File: config.mk
export PLATFORM = ihp-sg13g2
export DESIGN_NAME = mac_tile_reduction
export DESIGN_NICKNAME = d
export VERILOG_FILES = /design/src/rtl/mac_tile_reduction.sv
export SDC_FILE = /design/constraint.sdc
export NUM_CORES = 2
export LEC_CHECK = 0
export BUFFER_PORTS_ARGS = -buffer_cell sg13g2_buf_4
export CAP_MARGIN = 40
export CORE_UTILIZATION = 64
export DETAILED_ROUTE_END_ITERATION = 16
export MAX_ROUTING_LAYER = Metal4
export PLACE_DENSITY = 0.84
export SLEW_MARGIN = 20
export SYNTH_ARGS = -nofsm -noshare
export SYNTH_HDL_FRONTEND = slang
export SYNTH_SLANG_ARGS = --single-unit
export TNS_END_PERCENT = 10
File: constraint.sdc
create_clock -name clk -period 4.2 [get_ports clk]
set_input_delay 0.21 -clock clk [delete_from_list [all_inputs] [get_ports clk]]
set_output_delay 0.21 -clock clk [all_outputs]
set_load 0.01 [all_outputs]
File: src/rtl/mac_tile_reduction.sv
// MAC-mode tile reduction: accumulates partial-sum tiles across beats, row-sums each closed
// tile, rounds/requantizes to DATA_WIDTH and queues the vector in a small valid/ready FIFO.
module mac_tile_reduction #(
  parameter int TILE_SIZE  = 4,
  parameter int DATA_WIDTH = 16,
  parameter int ACC_WIDTH  = 32,
  parameter int FRAC_BITS  = 8,
  parameter int SUM_WIDTH  = 40,
  parameter int OUT_DEPTH  = 2
) (
  input  logic                                                      clk,
  input  logic                                                      rst,
  input  logic                                                      mac_mode,
  input  logic                                                      valid_in,
  input  logic                                                      done_tile,
  input  logic signed [TILE_SIZE-1:0][TILE_SIZE-1:0][ACC_WIDTH-1:0] tile_in,
  output logic                                                      out_valid,
  input  logic                                                      out_ready,
  output logic signed [TILE_SIZE-1:0][DATA_WIDTH-1:0]               out_vec,
  output logic                                                      out_sat,
  output logic [7:0]                                                beat_cnt,
  output logic                                                      overflow_err
);

  localparam int RS_W  = SUM_WIDTH + $clog2(TILE_SIZE);
  localparam int PTR_W = (OUT_DEPTH > 1) ? $clog2(OUT_DEPTH) : 1;
  localparam int CNT_W = $clog2(OUT_DEPTH + 1);

  localparam logic signed [SUM_WIDTH-1:0] SUM_MAX = {1'b0, {(SUM_WIDTH-1){1'b1}}};
  localparam logic signed [SUM_WIDTH-1:0] SUM_MIN = {1'b1, {(SUM_WIDTH-1){1'b0}}};
  localparam logic signed [RS_W:0] HALF  = {{(RS_W+1-FRAC_BITS){1'b0}}, 1'b1, {(FRAC_BITS-1){1'b0}}};
  localparam logic signed [RS_W:0] R_MAX = {{(RS_W+2-DATA_WIDTH){1'b0}}, {(DATA_WIDTH-1){1'b1}}};
  localparam logic signed [RS_W:0] R_MIN = {{(RS_W+2-DATA_WIDTH){1'b1}}, {(DATA_WIDTH-1){1'b0}}};

  function automatic logic signed [SUM_WIDTH-1:0] sat_add(input logic signed [SUM_WIDTH-1:0] a,
                                                          input logic signed [ACC_WIDTH-1:0] b);
    logic signed [SUM_WIDTH:0] s;
    s = $signed({a[SUM_WIDTH-1], a}) + (SUM_WIDTH+1)'(b);
    if (s[SUM_WIDTH] != s[SUM_WIDTH-1])
      return s[SUM_WIDTH] ? SUM_MIN : SUM_MAX;
    return s[SUM_WIDTH-1:0];
  endfunction

  // Round half toward +inf, then clip to DATA_WIDTH; MSB of the result flags a clip.
  function automatic logic [DATA_WIDTH:0] requant(input logic signed [RS_W-1:0] x);
    logic signed [RS_W:0] r;
    r = ($signed({x[RS_W-1], x}) + HALF) >>> FRAC_BITS;
    if (r > R_MAX) return {1'b1, R_MAX[DATA_WIDTH-1:0]};
    if (r < R_MIN) return {1'b1, R_MIN[DATA_WIDTH-1:0]};
    return {1'b0, r[DATA_WIDTH-1:0]};
  endfunction

  logic signed [SUM_WIDTH-1:0] acc     [TILE_SIZE][TILE_SIZE];
  logic signed [SUM_WIDTH-1:0] snap_p1 [TILE_SIZE][TILE_SIZE];
  logic                        vld_p1;
  logic signed [RS_W-1:0]      row_sum    [TILE_SIZE];
  logic signed [RS_W-1:0]      row_sum_p2 [TILE_SIZE];
  logic                        vld_p2;
  logic [TILE_SIZE-1:0][DATA_WIDTH-1:0] q_vec;
  logic                                 q_sat;

  logic [TILE_SIZE-1:0][DATA_WIDTH-1:0] mem_vec [OUT_DEPTH];
  logic                                 mem_sat [OUT_DEPTH];
  logic [PTR_W-1:0] wr_ptr, rd_ptr;
  logic [CNT_W-1:0] count;
  logic             pop, push, drop;

  // Accumulator: a beat arriving with done_tile opens the next tile
  always_ff @(posedge clk) begin
    if (rst || !mac_mode) begin
      for (int i = 0; i < TILE_SIZE; i++)
        for (int j = 0; j < TILE_SIZE; j++)
          acc[i][j] <= '0;
      beat_cnt <= '0;
    end else if (done_tile) begin
      for (int i = 0; i < TILE_SIZE; i++)
        for (int j = 0; j < TILE_SIZE; j++)
          acc[i][j] <= valid_in ? SUM_WIDTH'($signed(tile_in[i][j])) : '0;
      beat_cnt <= valid_in ? 8'd1 : 8'd0;
    end else if (valid_in) begin
      for (int i = 0; i < TILE_SIZE; i++)
        for (int j = 0; j < TILE_SIZE; j++)
          acc[i][j] <= sat_add(acc[i][j], $signed(tile_in[i][j]));
      if (beat_cnt != 8'hFF) beat_cnt <= beat_cnt + 8'd1;
    end
  end

  // Stage 1 boundary: tile snapshot
  always_ff @(posedge clk) begin
    if (rst) vld_p1 <= 1'b0;
    else     vld_p1 <= done_tile & mac_mode;
  end

  always_ff @(posedge clk) begin
    if (done_tile && mac_mode) snap_p1 <= acc;
  end

  always_comb begin
    for (int i = 0; i < TILE_SIZE; i++) begin
      row_sum[i] = '0;
      for (int j = 0; j < TILE_SIZE; j++)
        row_sum[i] = row_sum[i] + RS_W'(snap_p1[i][j]);
    end
  end

  // Stage 2 boundary: row sums
  always_ff @(posedge clk) begin
    if (rst) vld_p2 <= 1'b0;
    else     vld_p2 <= vld_p1;
  end

  always_ff @(posedge clk) begin
    if (vld_p1) row_sum_p2 <= row_sum;
  end

  always_comb begin
    logic [DATA_WIDTH:0] rq;
    q_vec = '0;
    q_sat = 1'b0;
    for (int i = 0; i < TILE_SIZE; i++) begin
      rq       = requant(row_sum_p2[i]);
      q_vec[i] = rq[DATA_WIDTH-1:0];
      q_sat    = q_sat | rq[DATA_WIDTH];
    end
  end

  // Output FIFO boundary: a pop in the same cycle frees room for the push
  assign out_valid = (count != '0);
  assign pop       = out_valid & out_ready;
  assign push      = vld_p2 & ((count != CNT_W'(OUT_DEPTH)) | pop);
  assign drop      = vld_p2 & ~push;

  always_ff @(posedge clk) begin
    if (rst) begin
      wr_ptr       <= '0;
      rd_ptr       <= '0;
      count        <= '0;
      overflow_err <= 1'b0;
    end else begin
      if (push) wr_ptr <= (wr_ptr == PTR_W'(OUT_DEPTH-1)) ? '0 : wr_ptr + PTR_W'(1);
      if (pop)  rd_ptr <= (rd_ptr == PTR_W'(OUT_DEPTH-1)) ? '0 : rd_ptr + PTR_W'(1);
      count <= count + CNT_W'(push) - CNT_W'(pop);
      if (drop) overflow_err <= 1'b1;
    end
  end

  always_ff @(posedge clk) begin
    if (push) begin
      mem_vec[wr_ptr] <= q_vec;
      mem_sat[wr_ptr] <= q_sat;
    end
  end

  assign out_vec = out_valid ? mem_vec[rd_ptr] : '0;
  assign out_sat = out_valid & mem_sat[rd_ptr];

endmodule
Yosys cells after proc, flatten, opt, wreduce, memory -nomap -nowiden:

Memory sizes are Yosys's and may differ from the RTL's. A register that Yosys moved wholly into a read port is not among the register bits.
Index checks and enable logic that the tools add are counted.

* RAM bits: 130
* output and inout bits: 75
* bits of input ports: 518
* memories kept: 2
* logic and storage cells: 296
* flip-flop bits (word level): 1463

* mux-type cells: 171
* reduce and logical (&&, ||, !) cells: 7
* equality and inequality tests: 18
* $add $sub $neg: 37
* magnitude comparators: 8
* bitwise operators: 10

Memories
* mem_vec: depth 2, width 64, rd ports 1, clocked after memory_dff 1, write ports 1, line 62 `logic [TILE_SIZE-1:0][DATA_WIDTH-1:0] mem_vec [OUT_DEPTH];`
* mem_sat: depth 2, width 1, rd ports 1, clocked after memory_dff 1, write ports 1, line 63 `logic mem_sat [OUT_DEPTH];`

Operators by type and width (count)
* 40-bit two-way mux: 64
* 640-bit two-way mux: 2
* 40-bit by 32-bit adder with 41-bit output: 16
* 17-bit two-way mux: 16
* 42-bit by 9-bit adder with 43-bit output (second input constant): 4
* 41-bit by 40-bit adder with 42-bit output: 4
* 42-bit by 40-bit adder with 42-bit output: 4
* 40-bit by 40-bit adder with 41-bit output: 4
* 35-bit by 16-bit > comparator with 1-bit output (second input constant): 4
* 35-bit by 16-bit < comparator with 1-bit output (second input constant): 4
* 1-bit two-way mux: 85
* 64-bit two-way mux: 1
* 8-bit two-way mux: 3
* 1-bit inequality test: 16
* 8-bit by 1-bit adder with 8-bit output (second input constant): 1
* 8-bit inequality test (second input constant): 1
* 2-bit nonzero test: 3
* 1-bit bitwise AND: 5
* 1-bit OR: 4
* 1-bit adder (second input constant): 2
* 2-bit by 1-bit adder with 2-bit output: 1
* 2-bit inequality test (second input constant): 1
* 2-bit AND reduction: 1
* 2-bit by 1-bit subtractor with 2-bit output: 1
* other kinds (4): 4

Depth between registers and ports, before layout:

* depth in word-level cells: 9
* mapped depth: 34
* gate-level depth less buffers: 21

Worst setup path before layout:

OpenSTA, ideal clock, no wires.

* path kind: input-to-reg
* start point: input port tile_in[257] in the netlist's numbering
* end point: register acc[305] in the netlist's numbering
* buffers on the path: 12
* required time: 4083 ps
* slack: 809 ps
* setup time: 117 ps
* cell stages on the path: 33
* arrival: 3275 ps
* path through: buf_4 -> a22oi_1 -> or3_1 -> buf_8 -> a21oi_2 -> a221oi_1 -> nor3_1 -> o21ai_1 -> buf_2 -> o21ai_1 -> buf_4 -> a21oi_2 -> o21ai_1 -> a21o_1 -> a221oi_1 -> buf_2 -> a221oi_1 -> buf_4 -> or3_1 -> buf_4 -> a221oi_1 -> buf_2 -> a221oi_1 -> buf_4 -> and2_1 -> buf_4 -> nand2_1 -> buf_8 -> buf_8 -> o21ai_1 -> a22oi_1 -> o21ai_1 -> and2_1

* cells in the longest elaborated chain, start to end: 9
* elaborated cells on any way between the ends: 11
* those cells by class: 1 x add/sub; 1 x eq/ne; 9 x mux

RTL lines
* from (decl): line 16 `input logic signed [TILE_SIZE-1:0][TILE_SIZE-1:0][ACC_WIDTH-1:0] tile_in,`
* 40-bit by 32-bit adder with 41-bit output (*): line 38 `s = $signed({a[SUM_WIDTH-1], a}) + (SUM_WIDTH+1)'(b);`
* 1-bit inequality test: line 39 `if (s[SUM_WIDTH] != s[SUM_WIDTH-1])`
* 1-bit two-way mux: line 39
* 1-bit two-way mux: line 80 `end else if (valid_in) begin`
* 1-bit two-way mux: line 75 `end else if (done_tile) begin`
* 1-bit two-way mux: line 70 `if (rst || !mac_mode) begin`
* 40-bit two-way mux (*): line 41 `return s[SUM_WIDTH-1:0];`
* 640-bit two-way mux (*): line 80
* 640-bit two-way mux (*): line 75
* to (signal, indexed assignment): line 78 `acc[i][j] <= valid_in ? SUM_WIDTH'($signed(tile_in[i][j])) : '0;`
* to (signal, indexed assignment): line 83 `acc[i][j] <= sat_add(acc[i][j], $signed(tile_in[i][j]));`
* to (decl): line 53 `logic signed [SUM_WIDTH-1:0] acc [TILE_SIZE][TILE_SIZE];`

Mark *: on every way between the ends. The rest lies on a longest branch, timed or not. The select of a mux whose other input is x is not followed.
A chain may end at the register's enable or synchronous reset.

Worst setup path in the final report:

* start point: register acc[240] in the netlist's numbering
* end point: register acc[268] in the netlist's numbering

* cells in the longest elaborated chain, start to end: 9
* elaborated cells on any way between the ends: 11
* those cells by class: 1 x add/sub; 1 x eq/ne; 9 x mux

RTL lines (line)
* 40-bit by 32-bit adder with 41-bit output (*): 38
* 1-bit inequality test: 39
* 1-bit two-way mux: 39
* 1-bit two-way mux: 80
* 1-bit two-way mux: 75
* 1-bit two-way mux: 70
* 40-bit two-way mux (*): 41
* 640-bit two-way mux (*): 80
* 640-bit two-way mux (*): 75

Marks and branches as above.

==> impl_metrics.tcl <==
set metrics [dict create \
    seq_area_frac_synth 0.3245 \
    crit_path_cell_trace "a22oi_1, nor3_2, o21ai_1, a21oi_2, a221oi_1, o21ai_1, nand3_1, nand3_1, a221oi_1, nand2_1, a21o_1, a221oi_1, o21ai_1, buf_1, o21ai_1, nand3_1, a221oi_1, nor4_2, a21oi_1, or3_1, nand3_1, a221oi_1, dlygate4sd3_1" \
    p_comb_frac 0.158 \
    min-delay-start "tile_in[511]" \
    synth_flop_cell "dfrbpq_1" \
    htree_levels 5 \
    metal3_length_mm 245.0 \
    synth_area_per_cell_um2 13.08 \
    switching_share 0.2223 \
    cpMaxStageDelayCell "dlygate4sd3_1" \
    hold_viol 0 \
    yosysTopAreaCell "dfrbpq_1" \
    min_to "acc[31]" \
    timing.hold.ws_ns 0.1670 \
    num_rows 160 \
    ys_warn_count 1 \
    fin_nets 19782 \
    rsz0062_at_grt "true" \
    initial_core_util 0.6438 \
    ant_nets 0 \
    fanout_violations 1 \
    insertion_delay_ns 0.47 \
    cts_sinks 1566 \
    fin_crit_ns 4.049 \
    ys_top_cells_by_area "dfrbpq_1, o21ai_1, buf_1" \
    ys_types 38 \
    slew_headroom 0.6254 \
    dr.first_iter.drc_count 10692 \
    portBuffers 592 \
    cap_violations 0 \
    violations "fanout limit" \
    cp_max_fo 5 \
    ir_worst_vdd_v 0.006029 \
    worst_pin_slew_ns 0.9392 \
    antenna_found_initial 10 \
    drc 0 \
    cts_root_buf "buf_16" \
    p_switching_mw 9.574 \
    pin_count 593 \
    path_class "register to register" \
    dpl.hpwl_mm 440.6 \
    grt_pass1_wl_mm 845.7 \
    cts_tree "done" \
    synth_seq_cells 1566 \
    place.gp.congestion 0.6863 \
    cts_buffers 245 \
    cpPeakStageDelay_ns 0.40 \
    reg2reg_from "acc[240]" \
    final_core_util 0.7112 \
    synth_top_area_frac 0.3245 \
    drt-wirelength-per-cell_um 29.46 \
    clkPwrFrac 0.313 \
    tap_cells 0 \
    cp.arrival_ns 4.39 \
    grt_max_degree 17 \
    first_pass_iters 6 \
    wl_metal4_mm 53.32 \
    via_per_inst 6.566 \
    min_period_over_period 0.9641 \
    grt_usage 0.2320 \
    routed_wl_mm 567.8 \
    max_freq_mhz 247.0 \
    overflow 0 \
    dr_total_vias 126531 \
    p_leak_nw 8294 \
    setup_viol 0 \
    core_area_um2 367200 \
    p_per_area_nw_per_um2 164.9 \
    syn_area_um2 236400 \
    worstSetupStartpointType "register" \
    hp-class "input pin to register" \
    clk_path_buf_depth 4 \
    netlist_instances 18073 \
    synthToLayoutAreaGrowth_pct 10.48 \
    skew_ns 0.02109 \
    r2r_slack_ns 0.15 \
    die-area_um2 413200 \
    grt_pass1_vias 117971 \
    wl_metal2_mm 269.5 \
    slew_viol_final 0 \
    clk_pin_slew_ns 0.03 \
    internal_power_mw 33.48 \
    fill_cells 17080 \
    r2r_cells 23 \
    chipHeight_um 642.8 \
    r2r_end "acc[268]" \
    whs_path_depth 4 \
    p_seq_frac 0.529 \
    worst_path_most_repeated_cell "a221oi_1" \
    crit_path_end_kind "register" \
    fp.dieW_um 642.8 \
    status "finished with violations" \
    drive_above_1_share 0.05185 \
    worstPathRequired_ns 4.54 \
]
[logic make-up (layout without fill, tap and decap cells)]
kind of cell              count (synthesis)  count (layout)  share of synthesized area
buffers and inverters                  3521            3150                     0.1158
AOI/OAI and AO/OA                      4700            4700                     0.1980
and+or+nand+nor                        6154            6154                     0.2202
other                                     1            1571                 0.00003070
xor gates and xnor gates               1447            1447                    0.08885
DFF                                    1566            1566                     0.3245
muxes                                   684             684                    0.05258
[what timing repair did]
action / in CTS / in global routing
endpoints found under the hold margin: 530 / 0
endpoints found under the setup margin: 0 / 129
gates resized for setup: 0 / 15
hold buffers: 516 / 0
setup buffers: 0 / 39
[worst max-delay path, delay by kind of cell (launching register included)]
family          cells  cell delay [ns]
buf+inv             2             0.54
simple gates        8             0.95
flops               1             0.25
compound gates     13             2.16
[sequential cells by signal, summed over array words and instances (netlist names), named ones only]
name	cells
overflow_err	1
wr_ptr	1
count	2
acc	640
row_sum_p2	140
snap_p1	640
mem_sat	2
rd_ptr	1
mem_vec	128
vld_p2	1
vld_p1	1
beat_cnt	8
[stage by stage]
| stage | power [mW] | setup slack [ns] | setup TNS [ns] | instance area, um^2 | cells |
|---|---|---|---|---|---|
| 6_report | 43.06 | 0.1508 | 0 | 261200 | 19272 |
| 5_1_grt | 44.30 | -0.09634 | -0.3505 | 261200 | 19272 |
| 4_1_cts | 42.80 | 0.07259 | 0 | 260800 | 19228 |
| 2_1_floorplan | 27.72 | 0.8085 | 0 | 247800 | 19638 |
| 3_3_place_gp | 28.93 | 0.2653 | 0 | 241000 | 18460 |
| 3_5_place_dp | 29.15 | 0.1676 | 0 | 241100 | 18462 |
[metal layers]
metal,GRT usage,part of all wire
Metal5,-,0
Metal4,0.01949,0.094
Metal3,0.2626,0.43
Metal2,0.4067,0.47
[Yosys cell counts (all sizes together) (157+ instances only)]
| master | instances |
|---|---|
| nor3 | 509 |
| a221oi | 281 |
| dfrbpq | 1566 |
| buf | 2949 |
| a21oi | 1222 |
| a21o | 427 |
| o21ai | 2215 |
| nand2 | 1677 |
| or2 | 318 |
| nor2b | 189 |
| nand2b | 410 |
| nor4 | 157 |
| nand3 | 544 |
| and2 | 339 |
| xor2 | 385 |
| nor2 | 1552 |
| a22oi | 555 |
| xnor2 | 1062 |
| mux2 | 683 |
| inv | 572 |
[cell type report]
| type | instances | area, um^2 | area share |
|---|---|---|---|
| Timing Repair Buffer | 2328 | 26290 | 0.1006 |
| Sequential cell | 1566 | 76720 | 0.2938 |
| Tie cell | 1566 | 11370 | 0.04352 |
| Multi-Input combinational cell | 12985 | 132400 | 0.5068 |
| Inverter | 572 | 3117 | 0.01194 |
| Antenna cell | 5 | 27.22 | 0.0001042 |
| Clock buffer | 249 | 11290 | 0.04325 |
| Clock inverter | 1 | 7.258 | 0.00002779 |
[placed cells by master, fill, tap and decap left out, drive strengths merged, types with 509 or more instances in the layout]
cell            n
nor2         1552
a21oi        1222
dlygate4sd3   516
xnor2        1062
dfrbpq       1566
a22oi         555
inv           573
tiehi        1566
nand3         544
nor3          509
nand2        1677
mux2          683
o21ai        2215
buf          2061
[power groups by stage]
stage / Clock, mW / Combinational, mW / Sequential, mW
floorplan: 0 / 5.44 / 22.3
global placement: 0 / 6.06 / 22.9
detailed placement: 0 / 6.22 / 22.9
CTS: 13.4 / 6.61 / 22.8
global route: 14.0 / 7.42 / 22.9
finish: 13.5 / 6.80 / 22.8
[how the worst max path moves through the flow]
stage	from	to	slack (ns)	cells past startpoint
floorplan	tile_in[257]	acc[305]	0.81	33
global placement	tile_in[193]	acc[387]	0.27	22
detailed placement	tile_in[193]	acc[386]	0.17	22
CTS	acc[40]	acc[52]	0.07	24
global route	acc[120]	acc[155]	-0.1	23
finish	acc[240]	acc[268]	0.15	23
(Power assumes the default switching activity.)
